## config.mk

```make
export PLATFORM = asap7
export DESIGN_NAME = req_rr_arbiter_flat
export DESIGN_NICKNAME = d
export VERILOG_FILES = /design/src/rtl/req_rr_arbiter_if.sv /design/src/rtl/req_rr_arbiter.sv /design/src/flat_wrapper.sv
export SDC_FILE = /design/constraint.sdc
export NUM_CORES = 1
export LEC_CHECK = 0
export ABC_AREA = 1
export BUFFER_PORTS_ARGS = -buffer_cell BUFx3_ASAP7_75t_R
export CAP_MARGIN = 20
export CORE_MARGIN = 1
export CORE_UTILIZATION = 46
export CORNER = TC
export CTS_CLUSTER_DIAMETER = 20
export DETAILED_ROUTE_END_ITERATION = 16
export PLACE_DENSITY = 0.79
export SYNTH_ARGS = -nofsm -noshare
export SYNTH_HDL_FRONTEND = slang
export SYNTH_SLANG_ARGS = --single-unit
export TNS_END_PERCENT = 5
```

## constraint.sdc

```tcl
# times in ps, capacitances in fF
create_clock -name i_clk -period 220 [get_ports i_clk]
set_input_delay 33 -clock i_clk [delete_from_list [all_inputs] [get_ports i_clk]]
set_output_delay 33 -clock i_clk [all_outputs]
set_load 0.5 [all_outputs]
```

## src/rtl/req_rr_arbiter_if.sv

```systemverilog
// Request/response bundle for req_rr_arbiter: NUM_REQ packed upstream channels
// plus one shared downstream channel. The arbiter takes the slave modport.
interface req_rr_arbiter_if #(
  parameter int NUM_REQ    = 2,
  parameter int ADDR_WIDTH = 8,
  parameter int DATA_WIDTH = 32,
  parameter int ID_WIDTH   = (NUM_REQ > 1) ? $clog2(NUM_REQ) : 1
);
  logic [NUM_REQ-1:0]            i_req_valid;
  logic [NUM_REQ-1:0]            o_req_ready;
  logic [NUM_REQ-1:0]            i_req_command;
  logic [NUM_REQ*ADDR_WIDTH-1:0] i_req_address;
  logic [NUM_REQ*DATA_WIDTH-1:0] i_req_data;

  logic                  o_out_valid;
  logic                  i_out_ready;
  logic                  o_out_command;
  logic [ADDR_WIDTH-1:0] o_out_address;
  logic [DATA_WIDTH-1:0] o_out_data;
  logic [ID_WIDTH-1:0]   o_out_id;

  modport slave (
    input  i_req_valid, i_req_command, i_req_address, i_req_data, i_out_ready,
    output o_req_ready, o_out_valid, o_out_command, o_out_address, o_out_data, o_out_id
  );

  modport master (
    output i_req_valid, i_req_command, i_req_address, i_req_data, i_out_ready,
    input  o_req_ready, o_out_valid, o_out_command, o_out_address, o_out_data, o_out_id
  );
endinterface

```

## src/rtl/req_rr_arbiter.sv

```systemverilog
// Round-robin arbiter of NUM_REQ requesters into one registered output slot.
// Define REQ_RR_ARBITER_READ_PRIORITY_EN to serve pending READs ahead of WRITEs.
module req_rr_arbiter #(
  parameter int NUM_REQ    = 2,
  parameter int ADDR_WIDTH = 8,
  parameter int DATA_WIDTH = 32,
  parameter int ID_WIDTH   = (NUM_REQ > 1) ? $clog2(NUM_REQ) : 1
) (
  input  logic             i_clk,
  input  logic             i_rst,
  req_rr_arbiter_if.slave  bus
);

  localparam logic [ID_WIDTH-1:0] LAST_IDX = ID_WIDTH'(NUM_REQ - 1);

  logic [ADDR_WIDTH-1:0] req_addr [NUM_REQ];
  logic [DATA_WIDTH-1:0] req_data [NUM_REQ];

  logic                  out_valid;
  logic                  out_command;
  logic [ADDR_WIDTH-1:0] out_address;
  logic [DATA_WIDTH-1:0] out_data;
  logic [ID_WIDTH-1:0]   out_id;
  logic [ID_WIDTH-1:0]   last_grant;

  logic                  slot_free;
  logic [NUM_REQ-1:0]    eligible;
  logic [ID_WIDTH-1:0]   sel;
  logic [ID_WIDTH-1:0]   cand;
  logic                  found;
  logic                  grant;
  logic [NUM_REQ-1:0]    ready;

  for (genvar g = 0; g < NUM_REQ; g++) begin : g_unpack
    assign req_addr[g] = bus.i_req_address[g*ADDR_WIDTH +: ADDR_WIDTH];
    assign req_data[g] = bus.i_req_data[g*DATA_WIDTH +: DATA_WIDTH];
  end

  assign slot_free = !out_valid || bus.i_out_ready;

`ifdef REQ_RR_ARBITER_READ_PRIORITY_EN
  logic [NUM_REQ-1:0] read_pending;
  assign read_pending = bus.i_req_valid & bus.i_req_command;
  // WRITEs compete only when no READ is waiting.
  assign eligible     = (|read_pending) ? read_pending : bus.i_req_valid;
`else
  assign eligible = bus.i_req_valid;
`endif

  // Scan last_grant+1 .. last_grant+NUM_REQ with an explicit wrap so a
  // non-power-of-two NUM_REQ never produces an out-of-range index.
  always_comb begin
    // NOTE: every always_comb output gets a default first so no path infers a latch.
    found = 1'b0;
    sel   = '0;
    cand  = last_grant;
    for (int k = 0; k < NUM_REQ; k++) begin
      cand = (cand == LAST_IDX) ? '0 : cand + ID_WIDTH'(1);
      if (!found && eligible[cand]) begin
        found = 1'b1;
        sel   = cand;
      end
    end
  end

  assign grant = slot_free && found && !i_rst;

  always_comb begin
    ready = '0;
    if (grant) ready[sel] = 1'b1;
  end

  // NOTE: state registers use non-blocking assignments so every flop samples pre-edge values.
  always_ff @(posedge i_clk) begin
    if (i_rst) begin
      // NOTE: payload registers are reset too, so a discarded entry reads back as zero.
      out_valid   <= 1'b0;
      out_command <= 1'b0;
      out_address <= '0;
      out_data    <= '0;
      out_id      <= '0;
      last_grant  <= LAST_IDX;
    end else if (grant) begin
      out_valid   <= 1'b1;
      out_command <= bus.i_req_command[sel];
      out_address <= req_addr[sel];
      out_data    <= req_data[sel];
      out_id      <= sel;
      last_grant  <= sel;
    end else if (bus.i_out_ready) begin
      out_valid   <= 1'b0;
    end
  end

  assign bus.o_req_ready   = ready;
  assign bus.o_out_valid   = out_valid;
  assign bus.o_out_command = out_command;
  assign bus.o_out_address = out_address;
  assign bus.o_out_data    = out_data;
  assign bus.o_out_id      = out_id;

endmodule

```

## src/flat_wrapper.sv

```systemverilog
// flat-port wrapper written by rule: the top's interface ports become plain ports
module req_rr_arbiter_flat 
#(
  parameter int NUM_REQ    = 2,
  parameter int ADDR_WIDTH = 8,
  parameter int DATA_WIDTH = 32,
  parameter int ID_WIDTH   = (NUM_REQ > 1) ? $clog2(NUM_REQ) : 1
)
  (i_clk, i_rst, bus_i_req_valid, bus_i_req_command, bus_i_req_address, bus_i_req_data, bus_i_out_ready, bus_o_req_ready, bus_o_out_valid, bus_o_out_command, bus_o_out_address, bus_o_out_data, bus_o_out_id);
  req_rr_arbiter_if #(.NUM_REQ(NUM_REQ), .ADDR_WIDTH(ADDR_WIDTH), .DATA_WIDTH(DATA_WIDTH), .ID_WIDTH(ID_WIDTH)) bus_i ();
  input  logic i_clk;
  input  logic i_rst;
  input wire logic [$bits(bus_i.i_req_valid)-1:0] bus_i_req_valid;
  input wire logic [$bits(bus_i.i_req_command)-1:0] bus_i_req_command;
  input wire logic [$bits(bus_i.i_req_address)-1:0] bus_i_req_address;
  input wire logic [$bits(bus_i.i_req_data)-1:0] bus_i_req_data;
  input wire logic [$bits(bus_i.i_out_ready)-1:0] bus_i_out_ready;
  output wire logic [$bits(bus_i.o_req_ready)-1:0] bus_o_req_ready;
  output wire logic [$bits(bus_i.o_out_valid)-1:0] bus_o_out_valid;
  output wire logic [$bits(bus_i.o_out_command)-1:0] bus_o_out_command;
  output wire logic [$bits(bus_i.o_out_address)-1:0] bus_o_out_address;
  output wire logic [$bits(bus_i.o_out_data)-1:0] bus_o_out_data;
  output wire logic [$bits(bus_i.o_out_id)-1:0] bus_o_out_id;
  assign bus_i.i_req_valid = bus_i_req_valid;
  assign bus_i.i_req_command = bus_i_req_command;
  assign bus_i.i_req_address = bus_i_req_address;
  assign bus_i.i_req_data = bus_i_req_data;
  assign bus_i.i_out_ready = bus_i_out_ready;
  assign bus_o_req_ready = bus_i.o_req_ready;
  assign bus_o_out_valid = bus_i.o_out_valid;
  assign bus_o_out_command = bus_i.o_out_command;
  assign bus_o_out_address = bus_i.o_out_address;
  assign bus_o_out_data = bus_i.o_out_data;
  assign bus_o_out_id = bus_i.o_out_id;
  req_rr_arbiter #(.NUM_REQ(NUM_REQ), .ADDR_WIDTH(ADDR_WIDTH), .DATA_WIDTH(DATA_WIDTH), .ID_WIDTH(ID_WIDTH)) u_core (.i_clk(i_clk), .i_rst(i_rst), .bus(bus_i));
endmodule
```

# Word-level counts from Yosys, hierarchy flattened

Cells that the tools add are included.

Flip-flop bits (word level): 44
Output and inout port bits: 45

Add/subtract/negate cells: 2
Magnitude comparators: 5
Muxes and demuxes: 23
Bitwise logic cells: 1
Reductions and logical operators: 9

Operator list:

| cell                                                                          | number |
|---|---|
| 32-bit 2-to-1 mux                                                             | 3 |
| 8-bit 2-to-1 mux                                                              | 3 |
| 1-bit 2-to-1 mux                                                              | 15 |
| 1-bit by 2-bit less-than comparator with 1-bit output (second input constant) | 3 |
| 1-bit logical AND                                                             | 4 |
| 1-bit zero test                                                               | 3 |
| 1-bit adder (second input constant)                                           | 2 |
| 2-bit greater-or-equal comparator (second input constant)                     | 1 |
| 2-bit 2-to-1 mux                                                              | 1 |
| 1-bit inverter with 2-bit output                                              | 1 |
| 2-bit nonzero test                                                            | 1 |
| 1-bit demux with 1-bit select                                                 | 1 |
| 1-bit greater-or-equal comparator (second input constant)                     | 1 |
| 1-bit logical OR                                                              | 1 |

# Longest topological paths before layout

Gate-level depths: netlist of the first run.

Depth after elaboration: 13
Mapped depth: 7

# Worst setup path before layout of the first run

Ideal clock, no wire load.

Path type: register to register
Start: register u_core.out_valid (netlist: u_core.bus.o_out_valid)
End: register u_core.out_address[0] (netlist: u_core.bus.o_out_address[0])
Arrival time: 191.9 ps
Data required time: 198.5 ps
Setup slack: 6.6 ps
Stages on the path, launching flop included: 6
Buffers on the path: 1
Clock period less this slack: 213.4 ps
Cell sequence: DFFHQNx1 -> NOR2x1 -> NOR3x2 -> BUFx2 -> OAI21x1 -> AOI21x1

Word-level cells in the longest chain between the ends: 4

RTL lines:

| element                         | RTL line             | RTL |
|---|---|---|
| from (decl)                     | req_rr_arbiter.sv:19 | `logic out_valid;` |
| from (signal assigned)          | req_rr_arbiter.sv:77 | `out_valid <= 1'b0;` |
| from (signal assigned)          | req_rr_arbiter.sv:84 | `out_valid <= 1'b1;` |
| from (signal assigned)          | req_rr_arbiter.sv:91 | `out_valid <= 1'b0;` |
| 1-bit zero test                 | req_rr_arbiter.sv:39 | `assign slot_free = !out_valid \|\| bus.i_out_ready;` |
| 1-bit logical OR                | req_rr_arbiter.sv:39 |  |
| 1-bit logical AND (2 in series) | req_rr_arbiter.sv:66 | `assign grant = slot_free && found && !i_rst;` |
| to (signal assigned)            | req_rr_arbiter.sv:86 | `out_address <= req_addr[sel];` |
| to (decl)                       | req_rr_arbiter.sv:21 | `logic [ADDR_WIDTH-1:0] out_address;` |

No other way between the ends.
A chain may end at the register's enable or synchronous reset.

# Final worst setup path of the first run

Start: register u_core.out_valid (netlist: u_core.bus.o_out_valid)
End: output bus_o_req_ready[0]

Word-level cells in the longest chain between the ends: 5

RTL lines:

| element                         | RTL line             | RTL |
|---|---|---|
| 1-bit zero test                 | req_rr_arbiter.sv:39 |  |
| 1-bit logical OR                | req_rr_arbiter.sv:39 |  |
| 1-bit logical AND (2 in series) | req_rr_arbiter.sv:66 |  |
| 2-bit 2-to-1 mux                | req_rr_arbiter.sv:70 | `if (grant) ready[sel] = 1'b1;` |
| to (decl)                       | flat_wrapper.sv:18   | `output wire logic [$bits(bus_i.o_req_ready)-1:0] bus_o_req_ready;` |

No other way between the ends.

==> qor.csv, run 1 <==
stage,metric,value,unit
clocking,cts_tree,done,
floorplanning,fp.dieW,11.6,µm
floorplanning,io-pin-count,132,
yosys,synth_seq_cells,44,
yosys,syn-num-nets,486,
routing,drtPass1Iterations,3,
critical_path,rrSetupSlack,-17,ps
routing,drt-vias-per-instance,5.55,
clocking,clockBufferDepth,2,
clocking,cts.sinks,44,
sta,period_share,116,%
pwr,p_leak,51.8,nW
routing,wire_per_inst,1.49,µm
grt,grt_pass1_vias,3717,
finish,n_antenna_cell,0,
critical_path,rr_startpoint,u_core.bus.o_out_valid$_SDFFE_PP0P_,
yosys,avgSynthCellArea,0.106,µm²
grt,grt_use_total,8.74,%
sta,layout_min_cycle_time,255,ps
clocking,cts.clk_slew.worst_paths,43,ps
finish,finalInstanceArea,58.6,µm²
sta,timing.fmax,3.91,GHz
routing,dr_wl_m4,92,µm
sta,rsz0062_at_grt,true,
sta,hold_violations,0,
floorplanning,coreArea,89.8,µm²
critical_path,rr_worst_depth,8,
finish,postLayoutCoreUtil,65.3,%
critical_path,cp_data_required_time,187,ps
grt,grt_max_degree,33,
critical_path,end_kind,output port,
routing,drtIter0Drc,44,
sta,setup_violations,43,
sta,setup_slack,-35.5,ps
hold_path,min_path_type,in -> reg,
clocking,numCtsBuffers,5,
clocking,clockRootBuffer,BUFx2,
critical_path,r2r-end,u_core.bus.o_out_data[7]$_SDFFE_PP0P_,
yosys,ys_seq_area_share,30.5,%
routing,wl_m2,315,µm
routing,drt-total-wl,923,µm
finish,final_layout_size_suffix_gt1_share,33.8,%
pwr,ir_drop,4.49,mV
clocking,clk_latency,56,ps
yosys,syn_inst,399,
hold_path,hold_path_end,u_core.bus.o_out_data[12]$_SDFFE_PP0P_,
routing,vias,3445,
status,status,"finished, violations left",
yosys,netlist_area,42.1,µm²
floorplanning,dieArea,134,µm²
critical_path,criticalPathCategory,reg -> out,
routing,drc,0,
placement,gp_congestion,0.512,
status,violations,negative setup slack,
hold_path,min_from,bus_i_req_data[12],
grt,overflow,0,
critical_path,arrival,222,ps
finish,area_growth,39.2,%
pwr,power.density,10100,nW/µm²
critical_path,startpoint_type,flip-flop,
floorplanning,fp.dieH,11.6,µm
sta,finalMaxSlewViolations,0,
routing,wl_m3,445,µm
run,drv_cap,0,
yosys,synth_cell_types,12,
routing,antenna_left,0,
sta,tightest_slew,95.8,ps
grt,grt_pass1_wl,1560,µm
critical_path,crit_path_max_fanout,3,
placement,port_buffers,131,
yosys,yosys_warnings,1,
sta,fin_skew,4.52,ps
hold_path,min_path_cells,5,
placement,place_area,55.6,µm²
finish,nets,637,
clocking,h-tree-depth,2,
sta,relSlewSlack,70.1,%
placement,place_hpwl,709,µm
floorplanning,initial_utilization,46.9,%
floorplanning,num_rows,35,
[Yosys cell counts]
cell | count | area [µm²]
AOI21x1 | 65 | 7.58
BUFx2 | 17 | 1.24
BUFx3 | 7 | 0.612
DFFHQNx1 | 44 | 12.8
INVx1 | 121 | 5.29
NAND2x1 | 54 | 4.72
NAND2x2 | 1 | 0.146
NOR2x1 | 35 | 3.06
NOR2x2 | 2 | 0.292
NOR3x2 | 1 | 0.292
OA21x2 | 1 | 0.102
OAI21x1 | 51 | 5.95
[worst max path at each step]
stage | end | startpoint | slack [ps] | cells past startpoint
floorplan | u_core.bus.o_out_address[0]$_SDFFE_PP0P_ | u_core.bus.o_out_valid$_SDFFE_PP0P_ | 7 | 5
global placement | u_core.bus.o_out_data[13]$_SDFFE_PP0P_ | u_core.bus.o_out_valid$_SDFFE_PP0P_ | 11 | 6
detailed placement | u_core.bus.o_out_data[22]$_SDFFE_PP0P_ | u_core.bus.o_out_valid$_SDFFE_PP0P_ | 0.9 | 6
CTS | bus_o_req_ready[0] | u_core.bus.o_out_valid$_SDFFE_PP0P_ | -41 | 5
global route | bus_o_req_ready[0] | u_core.bus.o_out_valid$_SDFFE_PP0P_ | -45 | 5
finish | bus_o_req_ready[0] | u_core.bus.o_out_valid$_SDFFE_PP0P_ | -35 | 5
[layout make-up]
cell class	instances	area, µm²
Clock buffer	5	0.365
Clock inverter	3	0.219
Fill cell	525	31.2
Inverter	121	5.32
Multi-Input combinational cell	210	22.3
Sequential cell	44	12.8
Tap cell	70	2.04
Timing Repair Buffer	168	15.5
[timing repair]
item,4_1_cts,5_1_grt
gates resized for setup,4,7
endpoints found under the hold margin,14,5
cloned,0,0
setup buffers,4,2
pin swaps,3,4
hold buffers,14,5
setup endpoints to repair,25,44
[layer usage]
| metal | GRT usage (%) | vias up | part of all wire (%) |
|---|---|---|---|
| M1 | - | 1470 | - |
| M2 | 16.6 | 1699 | 34 |
| M3 | 18.5 | 198 | 48 |
| M4 | 3.95 | 78 | 10 |
| M5 | 3.73 | 0 | 7.6 |
| M6 | 0 | 0 | 0 |
| M7 | 0 | - | 0 |
[cell usage in the layout, fill, tap and decap left out]
cell	count
NOR3x2	1
BUFx2	24
NAND2x1	52
INVx3	3
BUFx3	139
BUFx24	1
BUFx6f	7
DFFHQNx1	44
NAND2x2	3
OA21x2	1
BUFx12f	2
AOI21x1	65
INVx2	2
NOR2x2	3
OAI21x1	51
NOR2x1	34
INVx1	119
[per-stage QoR]
step	hold slack (ps)	setup WS (ps)	total power (W)	TNS, ps	std cells
2_1_floorplan	41.1	6.57	0.000403	0	399
3_3_place_gp	57.6	10.5	0.000478	0	588
3_5_place_dp	58.1	0.884	0.000481	0	588
4_1_cts	0.0435	-40.8	0.000594	-219	614
5_1_grt	2.30	-45.3	0.000617	-765	621
6_report	6.76	-35.5	0.000595	-505	621
[cells by family (layout without fill, tap and decap cells)]
group,count (synthesis),in the layout,share of synthesized area [%]
AND/OR/NAND/NOR,93,93,20.2
flip-flops,44,44,30.5
buffers and inverters,145,297,17.0
AO/OA/AOI/OAI,117,117,32.4
[report_power, final]
part | total [W] | switching [W] | internal [W]
clock network | 0.000111 | 0.0000820 | 0.0000291
registers | 0.000263 | 0.00000520 | 0.000258
logic | 0.000221 | 0.000116 | 0.000105
total | 0.000595 | 0.000203 | 0.000392
[registers in the layout, summed over array words and instances (netlist names)]
| register | count |
|---|---|
| u_core.bus.o_out_data | 32 |
| u_core.bus.o_out_address | 8 |
| u_core.bus.o_out_command | 1 |
| u_core.bus.o_out_id | 1 |
| u_core.bus.o_out_valid | 1 |
| u_core.last_grant | 1 |
[worst max-delay path, cell delays in order (launching register included)]
cell	delay (ps)
DFFHQNx1	70
NOR2x2	26
NOR2x2	18
NAND2x2	15
NOR2x1	15
BUFx3	21
(Power assumes the default switching activity.)
==> run 2, diff against run 1 <==
Settings changed: ABC_AREA 1 to 0, CORE_UTILIZATION 46 to 40, PLACE_DENSITY 0.79 to 0.78.
==> qor.csv, run 2 <==
stage,metric,value,unit,change
pwr,finalPower,0.000602,W,was 0.000595 W
finish,fin_cells,440,,was 621
placement,port_buffers,131,,unchanged
routing,topRoutingLayerUsed,M5,,unchanged
critical_path,criticalPathCategory,reg -> out,,unchanged
critical_path,arrival,235,ps,was 222 ps
yosys,syn_inst,175,,was 399
pwr,pwr-share-clk,28.0,%,was 18.7%
finish,area_growth,76.1,%,was 39.2%
yosys,ys_top_cells_by_area,"DFFHQNx1, AO222x2, INVx1, OA211x2, AO32x1",,"was DFFHQNx1, AOI21x1, OAI21x1, INVx1, NAND2x1"
routing,drc,0,,unchanged
critical_path,startpoint_type,flip-flop,,unchanged
sta,rsz0062_at_grt,true,,unchanged
routing,vias,2711,,was 3445
critical_path,crit_path_max_fanout,4,,was 3
finish,layout_common_cells,"BUFx3, BUFx2, INVx1",,"was BUFx3, INVx1, AOI21x1"
placement,placed_cells,358,,was 588
grt,grt_pass1_wl,1270,µm,was 1560 µm
routing,drtIter0Drc,56,,was 44
yosys,synth_cell_types,18,,was 12
routing,dr_wl_m4,88,µm,was 92 µm
floorplanning,fp.dieW,10.1,µm,was 11.6 µm
critical_path,cp_data_required_time,187,ps,about the same
yosys,ys_async_sr_fraction,0,%,unchanged
sta,finalMaxSlewViolations,0,,unchanged
routing,wl_m2,268,µm,was 315 µm
clocking,clk_latency,55,ps,was 56 ps
pwr,p_sw_share,23.8,%,was 34.1%
floorplanning,num_rows,29,,was 35
placement,place_hpwl,542,µm,was 709 µm
sta,timing.fmax,3.73,GHz,was 3.91 GHz
finish,largest_reg_flops,32,,unchanged
sta,fin_skew,5.25,ps,was 4.52 ps
run,drv_cap,0,,unchanged
yosys,yosys_warnings,1,,unchanged
yosys,synth-adder-area-share,0,%,unchanged
clocking,clockBufferDepth,2,,unchanged
clocking,numCtsBuffers,5,,unchanged
floorplanning,fp.dieH,10.1,µm,was 11.6 µm
floorplanning,initial_utilization,41.5,%,was 46.9%
sta,layout_min_cycle_time,268,ps,was 255 ps
pwr,p_leak,45.3,nW,was 51.8 nW
grt,grt_max_degree,30,,was 33
finish,mostFrequentLayoutCell,BUFx3,,unchanged
pwr,power.internal,0.000459,W,was 0.000392 W
yosys,yosysTopAreaCellShare,49.1,%,was 30.5%
placement,place_ws,-4.59,ps,was 0.884 ps
sta,setup_slack,-48.3,ps,was -35.5 ps
yosys,synth_common_cells,"INVx1, DFFHQNx1, AO222x2, AO21x1, OA211x2",,"was INVx1, AOI21x1, NAND2x1, OAI21x1, DFFHQNx1"
finish,nets,468,,was 637
routing,drtPass1Iterations,4,,was 3
floorplanning,dieArea,102,µm²,was 134 µm²
status,violations,negative setup slack,,unchanged
finish,n_antenna_cell,0,,unchanged
pwr,p_comb_share,27.4,%,was 37.1%
yosys,yosys.area_share.simple,2.29,%,was 20.2%
clocking,cts.sinks,44,,unchanged
routing,drt-vias-per-instance,6.16,,was 5.55
yosys,synth_comb_area_leader,compound AO/OA/AOI/OAI gates,,unchanged
yosys,netlist_area,26.1,µm²,was 42.1 µm²
yosys,ys_seq_area_share,49.1,%,was 30.5%
floorplanning,io-pin-count,132,,unchanged
sta,period_share,122,%,was 116%
pwr,ir_drop,4.91,mV,was 4.49 mV
pwr,p_switching,0.000143,W,was 0.000203 W
critical_path,end_kind,output port,,unchanged
sta,setup_violations,36,,was 43
grt,grt_pass1_vias,2750,,was 3717
yosys,synth.most_common_cell,INVx1,,unchanged
pwr,p_seq_share,44.6,%,was 44.2%
sta,hold_violations,0,,unchanged
routing,drt-total-wl,813,µm,was 923 µm
grt,grt_use_total,9.82,%,was 8.74%
yosys,synth-compound-area-share,34.9,%,was 32.4%
hold_path,min_path_type,in -> reg,,unchanged
status,status,"finished, violations left",,unchanged
yosys,avgSynthCellArea,0.149,µm²,was 0.106 µm²
yosys,synth_flop_cell,DFFHQNx1,,unchanged
clocking,cts.clk_slew.worst_paths,42,ps,was 43 ps
yosys,synth_seq_cells,44,,unchanged
sta,relSlewSlack,79.6,%,was 70.1%
placement,gp_congestion,0.542,,was 0.512
routing,wl_m3,384,µm,was 445 µm
yosys,yosysTopAreaCell,DFFHQNx1,,unchanged
finish,final_layout_size_suffix_gt1_share,70.7,%,was 33.8%
pwr,power.density,13100,nW/µm²,was 10100 nW/µm²
critical_path,rrSetupSlack,-16,ps,was -17 ps
grt,overflow,0,,unchanged
routing,wire_per_inst,1.85,µm,was 1.49 µm
clocking,h-tree-depth,2,,unchanged
floorplanning,coreArea,63.0,µm²,was 89.8 µm²
clocking,cts_tree,done,,unchanged
sta,tightest_slew,65.4,ps,was 95.8 ps
yosys,syn-num-nets,262,,was 486
finish,postLayoutCoreUtil,73.1,%,was 65.3%
yosys,synth_xor_area_share,0,%,unchanged
clocking,clockRootBuffer,BUFx2,,unchanged
routing,antenna_left,0,,unchanged
==> run 2: cell types whose count changed after synthesis, moves of 4 or more <==
cell / delta
AO21x1: +10
AO222x2: +32
AO32x1: +9
AOI21x1: -64
BUFx2: -10
BUFx3: -4
BUFx6f: +4
INVx1: -76
NAND2x1: -53
NOR2x1: -33
OA211x2: +10
OAI21x1: -50
==> run 2: per-layer routing <==
metal	vias to the layer above	track usage (%)
M7	-	0
M6	0	0
M5	0	4.78
M4	86	4.38
M3	209	19.8
M2	1348	19.2
M1	1068	-
==> run 2: cell families (layout without fill, tap and decap cells) <==
family,after synthesis,after routing
AO/OA/AOI/OAI,65,65
buffers and inverters,60,266
flip-flops,44,44
AND/OR/NAND/NOR,6,7
==> run 2: per-stage QoR <==
step           TNS, ps  cell area (µm²)  hold WS, ps
2_1_floorplan        0             26.3         43.5
3_3_place_gp         0             38.7         61.0
3_5_place_dp     -78.1             38.7         62.7
4_1_cts           -462             45.5         11.1
5_1_grt           -591             46.0         9.83
6_report          -479             46.0         13.7
==> run 2: final timing paths <==
check                                              from                                      to  cells past startpoint
setup / recovery    u_core.bus.o_out_valid$_SDFFE_PP0P_                      bus_o_req_ready[1]                      5
hold / removal                       bus_i_req_data[25]  u_core.bus.o_out_data[25]$_SDFFE_PP0P_                      3
setup reg to reg    u_core.bus.o_out_valid$_SDFFE_PP0P_  u_core.bus.o_out_data[22]$_SDFFE_PP0P_                      6
hold reg to reg   u_core.bus.o_out_data[5]$_SDFFE_PP0P_   u_core.bus.o_out_data[5]$_SDFFE_PP0P_                      2
==> run 2: repair_timing <==
action,CTS,global route
pin swaps,5,3
hold buffers,65,0
endpoints found under the setup margin,34,35
endpoints found under the hold margin,33,0
cloned,1,0
setup buffers,6,2
gates resized for setup,4,6
==> run 2: layout make-up <==
cell class / instances / area (µm²)
Multi-Input combinational cell: 72 / 10.1
Inverter: 45 / 1.97
Clock inverter: 1 / 0.0729
Tap cell: 58 / 1.69
Sequential cell: 44 / 12.8
Timing Repair Buffer: 213 / 18.4
Fill cell: 305 / 17.0
Clock buffer: 7 / 1.01
==> run 2: power by group through the flow <==
stage	clock network (W)	logic (W)	registers, W
2_1_floorplan	0	0.0000650	0.000278
4_1_cts	0.000171	0.000161	0.000268
5_1_grt	0.000175	0.000172	0.000269
3_3_place_gp	0	0.000134	0.000279
6_report	0.000169	0.000165	0.000268
3_5_place_dp	0	0.000135	0.000279
==> run 2: worst max-delay path, stage by stage (launching register included) <==
cell and delay, ps:
DFFHQNx1 69, NOR2x2 19, NOR2x2 16, OA211x2 40, BUFx6f 20, BUFx6f 15
==> run 3, diff against run 2 <==
Settings changed: CORE_UTILIZATION 40 to 47, PLACE_DENSITY 0.78 to unset, PLACE_DENSITY_LB_ADDON set to 0.15.
Clock period 220 ps to 340 ps, I/O delays scaled along.
==> qor.csv, run 3 (synthesis results as in run 2) <==
stage,metric,value,unit,change
clocking,numCtsBuffers,5,,unchanged
grt,grt_use_total,9.04,%,was 9.82%
clocking,clockBufferDepth,2,,unchanged
clocking,cts_hold_buf,0,,was 65
finish,nets,388,,was 468
critical_path,cpMaxStageDelayCell,DFFHQNx1,,unchanged
grt,overflow,0,,unchanged
status,status,finished clean,,"was finished, violations left"
routing,drt-total-wl,665,µm,was 813 µm
routing,drc,0,,unchanged
routing,drtIter0Drc,72,,was 56
finish,largest_reg_flops,32,,unchanged
routing,drtPass1Iterations,4,,unchanged
floorplanning,dieArea,89.4,µm²,was 102 µm²
placement,gp_congestion,0.518,,was 0.542
sta,hold_violations,0,,unchanged
finish,final_layout_size_suffix_gt1_share,62.6,%,was 70.7%
grt,grt_pass1_vias,2241,,was 2750
floorplanning,coreArea,53.9,µm²,was 63.0 µm²
sta,relSlewSlack,51.3,%,was 79.6%
finish,n_antenna_cell,0,,unchanged
routing,drt-vias-per-instance,6.50,,was 6.16
sta,setup_tns,0,ps,was -479 ps
finish,fin_cells,356,,was 440
floorplanning,io-pin-count,132,,unchanged
placement,port_buffers,131,,unchanged
critical_path,path_cells,NOR2x2 > NOR2x1 > OA211x2 > BUFx3,,was NOR2x2 > NOR2x2 > OA211x2 > BUFx6f > BUFx6f
sta,layout_min_cycle_time,309,ps,
critical_path,cp_data_required_time,289,ps,was 187 ps
sta,tightest_slew,156,ps,was 65.4 ps
critical_path,arrival,258,ps,was 235 ps
floorplanning,num_rows,27,,was 29
run,drv_cap,0,,unchanged
clocking,cts_tree,done,,unchanged
critical_path,criticalPathCategory,reg -> out,,unchanged
pwr,ir_drop,2.05,mV,was 4.91 mV
critical_path,end_kind,output port,,unchanged
finish,area_growth,47.4,%,was 76.1%
clocking,clk_latency,54,ps,was 55 ps
clocking,h-tree-depth,2,,unchanged
critical_path,critPathTopFamily,flip-flops,,unchanged
critical_path,cp_num_buf_inv,1,,was 2
floorplanning,fp.dieH,9.46,µm,was 10.1 µm
clocking,cts.clk_slew.worst_paths,38,ps,was 42 ps
floorplanning,initial_utilization,48.5,%,was 41.5%
floorplanning,fp.dieW,9.46,µm,was 10.1 µm
sta,fin_skew,5.76,ps,was 5.25 ps
routing,vias,2313,,was 2711
pwr,power.density,8760,nW/µm²,was 13100 nW/µm²
sta,timing.fmax,3.24,GHz,
finish,layout_common_cells,"BUFx3, INVx1, DFFHQNx1",,"was BUFx3, BUFx2, INVx1"
grt,grt_pass1_wl,1020,µm,was 1270 µm
hold_path,min_path_type,in -> reg,,unchanged
routing,antenna_left,0,,unchanged
sta,setup_violations,0,,was 36
clocking,cts.sinks,44,,unchanged
sta,rsz0062_at_grt,false,,was true
critical_path,critPathMaxStageDelay,68,ps,was 69 ps
routing,wire_per_inst,1.87,µm,was 1.85 µm
clocking,clockRootBuffer,BUFx2,,unchanged
finish,mostFrequentLayoutCell,BUFx3,,unchanged
clocking,cts_setup_buffers,0,,was 6
grt,grt_max_degree,44,,was 30
critical_path,startpoint_type,flip-flop,,unchanged
sta,finalMaxSlewViolations,0,,unchanged
placement,place_hpwl,526,µm,was 542 µm
placement,placed_cells,348,,was 358
critical_path,crit_path_max_fanout,11,,was 4
pwr,p_leak,36.4,nW,was 45.3 nW
sta,period_share,90.9,%,
clocking,post_cts_resized,0,,was 4
-- run 3: cell count changes in the layout (fill, tap and decap cells not counted) --
cell,previous run,this run
BUFx24,1,0
BUFx6f,6,0
BUFx2,70,6
BUFx12f,2,0
BUFx3,140,134
AND3x2,0,1
NOR2x1,1,2
AND3x4,2,0
NOR2x2,2,1
-- run 3: metal layers --
metal / vias to the layer above / wire [µm] / share of wire (%) / global-route usage (%)
M7: - / 0 / 0 / 0
M1: 906 / - / - / -
M2: 1124 / 234 / 35 / 18.7
M6: 0 / 0 / 0 / 0
M3: 197 / 259 / 39 / 14.9
M5: 0 / 84 / 13 / 7.10
M4: 86 / 87 / 13 / 4.63
-- run 3: final timing paths --
kind | depth (start not counted) | slack [ps] | to | start
hold / removal | 3 | 14 | u_core.bus.o_out_valid$_SDFFE_PP0P_ | i_rst
setup / recovery | 4 | 31 | bus_o_req_ready[1] | u_core.bus.o_out_valid$_SDFFE_PP0P_
setup reg to reg | 5 | 57 | u_core.bus.o_out_data[3]$_SDFFE_PP0P_ | u_core.bus.o_out_valid$_SDFFE_PP0P_
hold reg to reg | 2 | 63 | u_core.bus.o_out_data[23]$_SDFFE_PP0P_ | u_core.bus.o_out_data[23]$_SDFFE_PP0P_
-- run 3: layout make-up --
type	instances	area [µm²]
clock buffers	7	0.642
clock inverters	1	0.0729
flip-flops and latches	44	12.8
multi-input cells	71	9.72
repair buffers	134	11.7
inverters	45	1.97
well taps	54	1.57
fillers	304	15.4
-- run 3: per-stage QoR --
| step | area, µm² | utilization (%) | hold slack, ps | setup slack [ps] | power [W] |
|---|---|---|---|---|---|
| 6_report | 38.5 | 71.5 | 14.4 | 30.9 | 0.000338 |
| 5_1_grt | 38.5 | 71.5 | 11.2 | 17.0 | 0.000347 |
| 4_1_cts | 38.5 | 71.5 | 12.4 | 29.3 | 0.000339 |
| 3_5_place_dp | 37.8 | 70.1 | 64.4 | 60.7 | 0.000265 |
| 3_3_place_gp | 37.8 | 70.1 | 63.9 | 63.8 | 0.000264 |
| 2_1_floorplan | 26.1 | - | 61.5 | 113 | 0.000222 |
-- run 3: tightest hold or removal path, stage by stage --
cell	delay, ps
BUFx3	13
INVx1	8
OA21x2	16
-- run 3: power breakdown --
| group | internal, W | switching [W] | total (W) | leakage, nW |
|---|---|---|---|---|
| combinational | 0.0000540 | 0.0000301 | 0.0000841 | 25.6 |
| sequential | 0.000169 | 0.00000394 | 0.000173 | 9.93 |
| clock | 0.0000314 | 0.0000488 | 0.0000802 | 0.793 |
| total | 0.000255 | 0.0000828 | 0.000338 | 36.4 |
